===== config.mk =====
export PLATFORM = ihp-sg13g2
export DESIGN_NAME = serial_subtractor_flat
export DESIGN_NICKNAME = d
export VERILOG_FILES = /design/src/rtl/serial_subtractor_if.sv /design/src/rtl/serial_subtractor.sv /design/src/flat_wrapper.sv
export SDC_FILE = /design/constraint.sdc
export NUM_CORES = 1
export LEC_CHECK = 0
export BUFFER_PORTS_ARGS = -buffer_cell sg13g2_buf_2
export CAP_MARGIN = 0
export CORE_ASPECT_RATIO = 0.75
export CORE_UTILIZATION = 30
export CTS_BUF_LIST = sg13g2_buf_8
export CTS_CLUSTER_DIAMETER = 80
export DETAILED_ROUTE_END_ITERATION = 12
export PLACE_DENSITY = 0.5
export SLEW_MARGIN = 15
export SYNTH_ARGS = -nofsm -noshare
export SYNTH_HDL_FRONTEND = slang
export SYNTH_SLANG_ARGS = --single-unit

===== constraint.sdc =====
create_clock -name clk -period 1.3 [get_ports clk]
set_input_delay 0 -clock clk [delete_from_list [all_inputs] [get_ports clk]]
set_output_delay 0 -clock clk [all_outputs]
set_load 0.01 [all_outputs]

===== src/rtl/serial_subtractor_if.sv =====
// Start/done handshake and operand/result bundle for the bit-serial subtractor.
interface serial_subtractor_if #(
  parameter int W = 8
);
  logic         start;
  logic [W-1:0] a;
  logic [W-1:0] b;
  logic         busy;
  logic         done;
  logic [W-1:0] diff;
  logic         bOut;
  logic         ovf;

  modport master (output start, a, b, input busy, done, diff, bOut, ovf);
  modport slave  (input start, a, b, output busy, done, diff, bOut, ovf);
endinterface


===== src/rtl/serial_subtractor.sv =====
// Bit-serial W-bit subtractor (diff = a - b), LSB first, one full-adder cell:
// b is inverted and the carry is preset to 1 on load.
module serial_subtractor #(
  parameter int W = 8
) (
  input logic                clk,
  input logic                rstN,
  serial_subtractor_if.slave bus
);
  localparam int CntW = $clog2(W);

  typedef enum logic [1:0] {IDLE, RUN, DONE} stateT;

  stateT          state;
  logic [CntW-1:0] cnt;
  logic [W-1:0]   aSh;
  logic [W-1:0]   bSh;
  logic [W-1:0]   work;
  logic           carry;
  logic           aMsb;
  logic           bMsb;
  logic           busyR;
  logic           doneR;
  logic [W-1:0]   diffR;
  logic           bOutR;
  logic           ovfR;

  logic           bitS;
  logic           carryNext;
  logic [W-1:0]   workNext;

  always_comb begin
    bitS      = aSh[0] ^ ~bSh[0] ^ carry;
    carryNext = (aSh[0] & ~bSh[0]) | (aSh[0] & carry) | (~bSh[0] & carry);
    workNext  = {bitS, work[W-1:1]};
  end

  always_ff @(posedge clk or negedge rstN) begin
    if (!rstN) begin
      state <= IDLE;
      cnt   <= '0;
      aSh   <= '0;
      bSh   <= '0;
      work  <= '0;
      carry <= 1'b0;
      aMsb  <= 1'b0;
      bMsb  <= 1'b0;
      busyR <= 1'b0;
      doneR <= 1'b0;
      diffR <= '0;
      bOutR <= 1'b0;
      ovfR  <= 1'b0;
    end else begin
      case (state)
        IDLE, DONE: begin
          doneR <= 1'b0;
          if (bus.start) begin
            aSh   <= bus.a;
            bSh   <= bus.b;
            aMsb  <= bus.a[W-1];
            bMsb  <= bus.b[W-1];
            carry <= 1'b1;
            cnt   <= '0;
            work  <= '0;
            busyR <= 1'b1;
            state <= RUN;
          end else begin
            state <= IDLE;
          end
        end
        RUN: begin
          aSh   <= aSh >> 1;
          bSh   <= bSh >> 1;
          carry <= carryNext;
          work  <= workNext;
          cnt   <= cnt + CntW'(1);
          // Results are taken from the next-state values so they land on the Wth edge.
          if (cnt == CntW'(W - 1)) begin
            state <= DONE;
            busyR <= 1'b0;
            doneR <= 1'b1;
            diffR <= workNext;
            bOutR <= ~carryNext;
            ovfR  <= (aMsb != bMsb) && (workNext[W-1] != aMsb);
          end
        end
        default: begin
          state <= IDLE;
          busyR <= 1'b0;
          doneR <= 1'b0;
        end
      endcase
    end
  end

  assign bus.busy = busyR;
  assign bus.done = doneR;
  assign bus.diff = diffR;
  assign bus.bOut = bOutR;
  assign bus.ovf  = ovfR;
endmodule


===== src/flat_wrapper.sv =====
// flat-port wrapper written by rule: the top's interface ports become plain ports
module serial_subtractor_flat 
#(
  parameter int W = 8
)
  (clk, rstN, bus_start, bus_a, bus_b, bus_busy, bus_done, bus_diff, bus_bOut, bus_ovf);
  serial_subtractor_if #(.W(W)) bus_i ();
  input logic clk;
  input logic rstN;
  input wire logic [$bits(bus_i.start)-1:0] bus_start;
  input wire logic [$bits(bus_i.a)-1:0] bus_a;
  input wire logic [$bits(bus_i.b)-1:0] bus_b;
  output wire logic [$bits(bus_i.busy)-1:0] bus_busy;
  output wire logic [$bits(bus_i.done)-1:0] bus_done;
  output wire logic [$bits(bus_i.diff)-1:0] bus_diff;
  output wire logic [$bits(bus_i.bOut)-1:0] bus_bOut;
  output wire logic [$bits(bus_i.ovf)-1:0] bus_ovf;
  assign bus_i.start = bus_start;
  assign bus_i.a = bus_a;
  assign bus_i.b = bus_b;
  assign bus_busy = bus_i.busy;
  assign bus_done = bus_i.done;
  assign bus_diff = bus_i.diff;
  assign bus_bOut = bus_i.bOut;
  assign bus_ovf = bus_i.ovf;
  serial_subtractor #(.W(W)) u_core (.clk(clk), .rstN(rstN), .bus(bus_i));
endmodule

==> flow_summary.yaml, run 1 <==
job:
  drv_cap: 0
yosys:
  ys_ff_latch: 42
  syn_inst: 164
  synth_simple_gate_area_frac: 0.104
  yosys.area.top_type_share: 0.623
  synth_comb_area_leader: "compound AO/OA/AOI/OAI gates"
  synth-xor-area-share: 0.0132
  syn_avg_cell_area_um2: 20.1
  ys_seq_area_frac: 0.623
  synth_warnings: 1
  synth.area.top_cells: "dfrbpq_1 62%, mux2_1 6.6%, o21ai_1 4.9%"
  ys.flop_type: "dfrbpq_1"
  synth_fp_nets: 183
  netlist_area_um2: 3300
  yosysTopAreaCell: "dfrbpq_1"
  synthDistinctLibCells: 22
  synth_mux_area_frac: 0.0840
  ys_top_cells_by_count: "42 x dfrbpq_1, 18 x o21ai_1, 14 x a21oi_1, 14 x nand2_1, 13 x nor2b_1"
  synth.most_common_cell: "dfrbpq_1"
  synth_compound_area_frac: 0.125
clock_network:
  htreeDepth: 3
  postCtsSetupRepairBufs: 0
  hold_buffers: 0
  clock_latency_ns: 0.17
  clk_root_buffer_cell: "buf_8"
  clock_sinks: 42
  cts_tree: "done"
  cts_buffer_depth: 2
  numCtsBuffers: 9
  clkTransAtPathRegs_ns: 0.03
  cts_resized: 0
sta:
  rsz0062_at_grt: "false"
  maxSlewViolCount: 0
  fin_tns_setup_ns: 0
  setup_viol: 0
  period_share: 0.797
  period_needed_ns: 1.04
  slew_headroom: 0.907
  tightest_slew_ns: 0.234
  finClkSkew_ns: 0.00231
  drv_fanout: 0
  fmax_mhz: 966
  worst_slack_ns: 0.264
  hold_viol_final: 0
critical_path:
  max_stage_delay_ns: 0.21
  critPathKind: "reg2reg"
  critPathLaunch: "u_core.state[0]"
  crit_top_cell: "buf_1"
  crit_path_start_kind: "flip-flop"
  crit_family: "buffers and inverters"
  worstPathArrival_ns: 1.08
  path_cells: "nor2b_1 > buf_1 > buf_1 > nand2_1 > o21ai_1"
  worstPathRequired_ns: 1.34
  worst-path-buf-inv: 2
  cp_max_fo: 8
  reg2reg_from: "u_core.state[0]"
  crit_path_top_delay_cell: "dfrbpq_1"
  endpoint_kind: "flip-flop"
grt:
  grt_max_degree: 9
  grt_remaining_overflow: 0
  grt_pass1_wl_um: 8520
  grt_usage: 0.0400
  antenna_found_initial: 0
  grt_pass1_vias: 1374
power:
  max-vdd-ir-drop_v: 0.0111
  power.density_nw_per_um2: 1170
  p_leak_nw: 429
place:
  gp_congestion: 0.452
  dp_slack_ns: 0.270
  io_buffers: 30
  dp.final_hpwl_um: 3960
detailed_routing:
  dr.pass1.iters: 3
  wl_per_cell_um: 24.0
  drcViolationCount: 0
  dr_wl_metal4_um: 3
  wl_metal3_um: 2410
  vias: 1250
  vias_per_cell: 5.68
  drt_iter0_markers: 44
  drt-total-wl_um: 5290
  wl_metal2_um: 2870
  drtAntennaViolNets: 0
cells_and_area:
  nNetsFinal: 235
  drive_above_1_share: 0.218
  antenna_cells: 0
  area_growth_pct: 17.5
die:
  n_tap_cell: 0
  io_pins: 31
  die_y_um: 126
  start_util: 0.315
  die_w_um: 156
  num_rows: 23
  die_area_um2: 19700
  core_area_um2: 10500
hold_path:
  hp-start: "bus_a[7]"
  min_path_type: "in2reg"
run_status:
  status: "finished, final reports clean"
[worst register-to-register path, delay by kind of cell (launching register included)]
kind                   cells  stage delay [ns]
buffers and inverters      2             0.37
DFF                        1             0.21
AOI/OAI and AO/OA          1             0.04
and+or+nand+nor            2             0.29
[metal layers]
layer,up-vias,part of all wire,GRT usage
Metal1,698,-,-
Metal2,548,0.54,0.0945
Metal3,4,0.46,0.0681
Metal4,0,0.00057,0
Metal5,-,0,0
[cells in the final DEF (no fill, tap or decap)]
| master | instances |
|---|---|
| nand2_1 | 14 |
| dfrbpq_1 | 42 |
| xor2_1 | 1 |
| nor2b_1 | 13 |
| o21ai_1 | 18 |
| nor2_1 | 7 |
| inv_1 | 16 |
| mux2_2 | 3 |
| nand2b_2 | 1 |
| xnor2_1 | 2 |
| nor2_2 | 1 |
| nand3_1 | 2 |
| buf_2 | 33 |
| a21o_1 | 2 |
| a21oi_1 | 14 |
| nand2b_1 | 2 |
| buf_1 | 17 |
| buf_8 | 10 |
| a22oi_1 | 9 |
| mux2_1 | 12 |
| nand3b_1 | 1 |
[area by class of cell]
class	instances	area, um2
fillers	674	6590
flip-flops and latches	42	2060
multi-input cells	102	1080
repair buffers	51	446
clock buffers	9	212
inverters	10	54.4
clock inverters	6	32.7
[path summary, 6_finish.rpt]
path	slack, ns	to	depth (start not counted)
worst max-delay path	0.26	u_core.bSh[4]	5
worst min-delay path	0.02	u_core.aMsb	2
worst max register to register	0.26	u_core.bSh[4]	5
worst min register to register	0.28	u_core.bSh[2]	2
max in group asynchronous	0.79	u_core.bus.diff[4]	3
min in group asynchronous	0.04	u_core.bSh[7]	1
[kinds of logic after synthesis]
kind of cell / count (synthesis)
simple gates: 41
flops: 42
mux: 15
xor+xnor: 3
compound gates: 43
buf+inv: 20
[state kept, by name (all words and copies together), names as in the netlist, 3 cells and up]
signal           flops
u_core.aSh           8
u_core.work          7
u_core.bSh           8
u_core.bus.diff      8
u_core.cnt           3
[where the power goes]
group	switching (mW)	internal [mW]	total, mW
Combinational	0.517	0.525	1.04
Clock	0.335	0.522	0.857
Sequential	0.187	2.46	2.65
Total	1.04	3.51	4.54
[stage by stage]
stage | cell area (um2) | hold slack, ns | power [mW] | std cells | utilization
5_1_grt | 3880 | 0.00908 | 4.83 | 220 | 0.371
2_1_floorplan | 3300 | 0.0970 | 3.39 | 164 | -
3_3_place_gp | 3640 | 0.201 | 3.72 | 205 | 0.347
6_report | 3880 | 0.0241 | 4.54 | 220 | 0.371
3_5_place_dp | 3640 | 0.202 | 3.73 | 205 | 0.347
4_1_cts | 3880 | 0.0130 | 4.61 | 220 | 0.371
Power figures use the tool's default switching activity.
==> inputs of run 2 (changes only) <==
- clock period: 1.3 -> 1 ns (I/O delays scaled with it)
==> run 2 against run 1 <==
Against the previous run: sequential share of layout area decreased by 1.1 points; routed wire length increased by 2.3%; register-to-register slack got worse by 0.19 ns; cell count increased by 2.7%; critical endpoint is now u_core.bSh[6]; first-iteration DRC count increased by 20%; total power increased by 32%; combinational power increased by 40%; utilization increased by 0.78 points; largest power group unchanged.
==> flow_summary.yaml, run 2 (synthesis gave the netlist of run 1 again) <==
run_status:
  status: "finished, final reports clean"
sta:
  rsz0062_at_grt: "false"
  worst_slack_ns: 0.0746
  finClkSkew_ns: 0.00271
  hold_viol_final: 0
  slew_headroom: 0.920
  tightest_slew_ns: 0.200
  fmax_mhz: 1080
  period_needed_ns: 0.925
  period_share: 0.925
  drv_fanout: 0
  setup_viol: 0
  maxSlewViolCount: 0
  fin_tns_setup_ns: 0
place:
  io_buffers: 30
  dp.final_hpwl_um: 4090
  gp_congestion: 0.452
  dp_slack_ns: 0.0453
  place_area_um2: 3710
grt:
  grt_usage: 0.0397
  grt_max_degree: 9
  antenna_found_initial: 0
  grt_pass1_wl_um: 8540
  grt_pass1_vias: 1404
  grt_remaining_overflow: 0
die:
  die_y_um: 126
  start_util: 0.315
  core_area_um2: 10500
  die_w_um: 156
  n_tap_cell: 0
  io_pins: 31
  die_area_um2: 19700
  num_rows: 23
cells_and_area:
  final_cell_mix: "42 x dfrbpq_1, 40 x buf_2, 18 x o21ai_1, 16 x inv_1"
  layout_commonest_cell: "dfrbpq_1"
  area_growth_pct: 20.0
  antenna_cells: 0
  nNetsFinal: 241
  drive_above_1_share: 0.261
  fin_area_um2: 3960
power:
  swShare: 0.230
  clkPwrFrac: 0.185
  max-vdd-ir-drop_v: 0.0158
  power.density_nw_per_um2: 1520
  internal_power_mw: 4.63
  p_leak_nw: 427
  seq_power_share: 0.572
  switching_power_mw: 1.38
  power_frac_comb: 0.244
detailed_routing:
  dr.pass1.iters: 4
  wl_per_cell_um: 23.9
  drcViolationCount: 0
  vias_per_cell: 5.59
  drt_iter0_markers: 53
  drt-total-wl_um: 5410
  drtAntennaViolNets: 0
  vias: 1264
critical_path:
  critPathLaunch: "u_core.state[0]"
  path_cells: "nor2b_1 > buf_2 > buf_2 > nor2b_1 > a21oi_1 > o21ai_1"
  crit_path_end: "u_core.bSh[6]"
  worstPathArrival_ns: 0.97
  reg2reg_from: "u_core.state[0]"
  cp_max_fo: 8
  rrSetupSlack_ns: 0.07
  crit_path_start_kind: "flip-flop"
  crit_family: "buffers and inverters"
  worst-path-buf-inv: 2
  reg2reg_to: "u_core.bSh[6]"
  max_stage_delay_ns: 0.20
  crit_path_top_delay_cell: "dfrbpq_1"
  critPathKind: "reg2reg"
  critical_path_depth: 6
  endpoint_kind: "flip-flop"
  rr_worst_depth: 6
  worstPathRequired_ns: 1.05
clock_network:
  numCtsBuffers: 9
  clk_root_buffer_cell: "buf_8"
  clkTransAtPathRegs_ns: 0.03
  htreeDepth: 3
  cts_tree: "done"
  clock_latency_ns: 0.17
  hold_buffers: 0
  postCtsSetupRepairBufs: 0
  cts_buffer_depth: 2
  clock_sinks: 42
hold_path:
  min_path_type: "in2reg"
job:
  drv_cap: 0
[run 2: changes by cell type in the layout (fill, tap and decap cells not counted), sizes merged]
cell	before	now
buf	60	66
[run 2: worst min-delay path by stage]
stage,startpoint,end,slack (ns),depth (start not counted)
final,bus_a[7],u_core.aMsb,0.03,2
after global routing,bus_b[7],u_core.bSh[7],0.02,3
after CTS,bus_b[7],u_core.bSh[7],0.02,3
after detailed placement,bus_b[7],u_core.bSh[7],0.21,3
after global placement,bus_a[7],u_core.aSh[7],0.20,3
after floorplan,rstN,u_core.aMsb,0.1,0
[run 2: metrics by stage]
| step | hold slack [ns] | total power, mW | utilization | std cells |
|---|---|---|---|---|
| floorplan | 0.0970 | 4.40 | - | 164 |
| global placement | 0.202 | 4.92 | 0.354 | 211 |
| detailed placement | 0.206 | 4.93 | 0.354 | 211 |
| CTS | 0.0190 | 6.06 | 0.377 | 226 |
| global route | 0.0238 | 6.37 | 0.378 | 226 |
| finish | 0.0293 | 6.02 | 0.378 | 226 |
[run 2: layout make-up]
class,count,area [um2]
Multi-Input combinational cell,102,1080
Sequential cell,42,2060
Clock inverter,6,32.7
Timing Repair Buffer,57,524
Inverter,10,54.4
Fill cell,672,6510
Clock buffer,9,212
[run 2: timing repair]
item	CTS	global route
setup endpoints to repair	0	15
resized for setup	0	5
endpoints found under the hold margin	0	0
[run 2: power by group through the flow]
stage	clock network, mW	logic (mW)	registers (mW)
floorplan	0	0.959	3.44
global placement	0	1.46	3.47
detailed placement	0	1.47	3.46
CTS	1.14	1.47	3.45
global route	1.21	1.66	3.50
finish	1.11	1.46	3.44
[run 2: layer usage]
layer / part of all wire / track usage / vias to the layer above / wire length, um
Metal1: - / - / 712 / -
Metal2: 0.54 / 0.0929 / 545 / 2940
Metal4: 0.0022 / 0 / 0 / 12
Metal5: 0 / 0 / - / 0
Metal3: 0.45 / 0.0685 / 7 / 2450
==> inputs of run 3 (changes only) <==
- CORE_ASPECT_RATIO: 0.75 -> default
- CORE_MARGIN: default -> 20
- clock period: 1 -> 0.96 ns (I/O delays scaled with it)
==> run 3 against run 2 <==
Against the previous run: sequential power increased by 4%; global-route usage decreased by 0.19 points; via count decreased by 1.5%; cell count unchanged; first-iteration DRC count decreased by 9.4%; critical path depth decreased by 2; flip-flop and latch count unchanged; count of clock-buffer cells in the layout unchanged; clock skew decreased by 0.00079 ns; routed wire length decreased by 0.63%; worst setup slack got worse by 0.0021 ns; sequential share of layout area decreased by 0.40 points; highest routed layer unchanged.
==> flow_summary.yaml, run 3 (synthesis gave the netlist of run 1 again) <==
detailed_routing:
  drt_iter0_markers: 48
  dr.pass1.iters: 4
  vias_per_cell: 5.51
  drtAntennaViolNets: 0
  drt-total-wl_um: 5370
  wl_per_cell_um: 23.8
  vias: 1245
  drcViolationCount: 0
place:
  io_buffers: 30
  gp_congestion: 0.516
  dp.final_hpwl_um: 4150
sta:
  period_needed_ns: 0.887
  rsz0062_at_grt: "false"
  setup_viol: 0
  tightest_slew_ns: 0.212
  drv_fanout: 0
  hold_viol_final: 0
  period_share: 0.924
  finClkSkew_ns: 0.00193
  fin_tns_setup_ns: 0
  slew_headroom: 0.915
  fmax_mhz: 1130
  maxSlewViolCount: 0
die:
  n_tap_cell: 0
  die_area_um2: 21000
  die_w_um: 145
  start_util: 0.309
  core_area_um2: 10700
  num_rows: 27
  io_pins: 31
  die_y_um: 145
power:
  seq_power_share: 0.571
  max-vdd-ir-drop_v: 0.0134
  switching_power_mw: 1.43
  swShare: 0.228
  power.density_nw_per_um2: 1570
  p_leak_nw: 438
  power.total_mw: 6.27
  internal_power_mw: 4.84
  power_frac_comb: 0.242
  clkPwrFrac: 0.187
clock_network:
  clock_sinks: 42
  numCtsBuffers: 9
  htreeDepth: 3
  hold_buffers: 0
  cts_buffer_depth: 2
  cts_tree: "done"
  cts_resized: 0
  clock_latency_ns: 0.17
  clkTransAtPathRegs_ns: 0.03
  postCtsSetupRepairBufs: 0
  clk_root_buffer_cell: "buf_8"
critical_path:
  crit_path_end: "u_core.bus.diff[0]"
  worstPathRequired_ns: 1.02
  critPathKind: "reg2reg"
  reg2reg_to: "u_core.bus.diff[0]"
  rrSetupSlack_ns: 0.07
  endpoint_kind: "flip-flop"
  rr_worst_depth: 4
  critPathLaunch: "u_core.cnt[0]"
  crit_path_start_kind: "flip-flop"
  cp_max_fo: 7
  reg2reg_from: "u_core.cnt[0]"
  worstPathArrival_ns: 0.94
grt:
  grt_usage: 0.0378
  grt_pass1_wl_um: 8580
  grt_max_degree: 9
  antenna_found_initial: 0
  grt_remaining_overflow: 0
  grt_pass1_vias: 1397
hold_path:
  min_path_type: "in2reg"
cells_and_area:
  nNetsFinal: 241
  num-fill-cells: 680
  utilization: 0.374
  seq_area_um2: 2060
  area_growth_pct: 20.9
  drive_above_1_share: 0.248
  layout_commonest_cell: "dfrbpq_1"
  final_cell_mix: "42 x dfrbpq_1, 33 x buf_2, 18 x o21ai_1, 17 x buf_1, 16 x inv_1"
  multiInputGateArea_um2: 1090
  antenna_cells: 0
run_status:
  status: "finished, final reports clean"
job:
  drv_cap: 0
## run 3: changes by cell type in the layout (fill, tap and decap cells not counted)
| cell | previous run | this run |
|---|---|---|
| buf_2 | 40 | 33 |
| buf_1 | 13 | 17 |
| buf_8 | 10 | 12 |
| buf_4 | 3 | 4 |
| nor2b_1 | 12 | 11 |
| nor2b_2 | 1 | 2 |
## run 3: how the worst min path moves through the flow
stage | from | to | slack (ns) | cells past startpoint
6_report | bus_a[7] | u_core.aMsb | 0.03 | 2
3_3_place_gp | bus_a[7] | u_core.aMsb | 0.20 | 2
2_1_floorplan | rstN | u_core.aMsb | 0.1 | 0
4_1_cts | bus_a[7] | u_core.aMsb | 0.01 | 2
3_5_place_dp | bus_a[7] | u_core.aMsb | 0.20 | 2
5_1_grt | bus_a[7] | u_core.aMsb | 0.01 | 2
## run 3: routing by layer
layer | track usage | routed length, um | vias to the layer above
Metal4 | 0 | 18 | 0
Metal1 | - | - | 710
Metal2 | 0.0876 | 2820 | 528
Metal5 | 0 | 0 | -
Metal3 | 0.0659 | 2530 | 7
## run 3: worst max-delay path, cell delays in order (launching register included)
cell and delay, ns:
dfrbpq_1 0.22, nand3_1 0.12, nor2_2 0.09, buf_2 0.15, mux2_2 0.20
## run 3: per-stage QoR
step                      worst slack, ns  hold slack, ns  cells  cell area, um2
after detailed placement           0.0445           0.202    211            3740
after global placement             0.0728           0.200    211            3740
after CTS                          0.0329          0.0148    226            3980
final                              0.0725          0.0253    226            4000
after global routing              0.00636          0.0129    226            4000
after floorplan                     0.101          0.0970    164            3300
## run 3: layout make-up
| cell class | count | area share |
|---|---|---|
| repair buffers | 57 | 0.138 |
| clock inverters | 6 | 0.00817 |
| inverters | 10 | 0.0136 |
| flip-flops and latches | 42 | 0.515 |
| multi-input cells | 102 | 0.272 |
| clock buffers | 9 | 0.0531 |
## run 3: power by group through the flow
| stage | logic, mW | registers [mW] | clock network, mW |
|---|---|---|---|
| after CTS | 1.54 | 3.60 | 1.20 |
| after detailed placement | 1.53 | 3.62 | 0 |
| final | 1.52 | 3.58 | 1.17 |
| after global routing | 1.70 | 3.66 | 1.26 |
| after floorplan | 0.999 | 3.59 | 0 |
| after global placement | 1.52 | 3.62 | 0 |
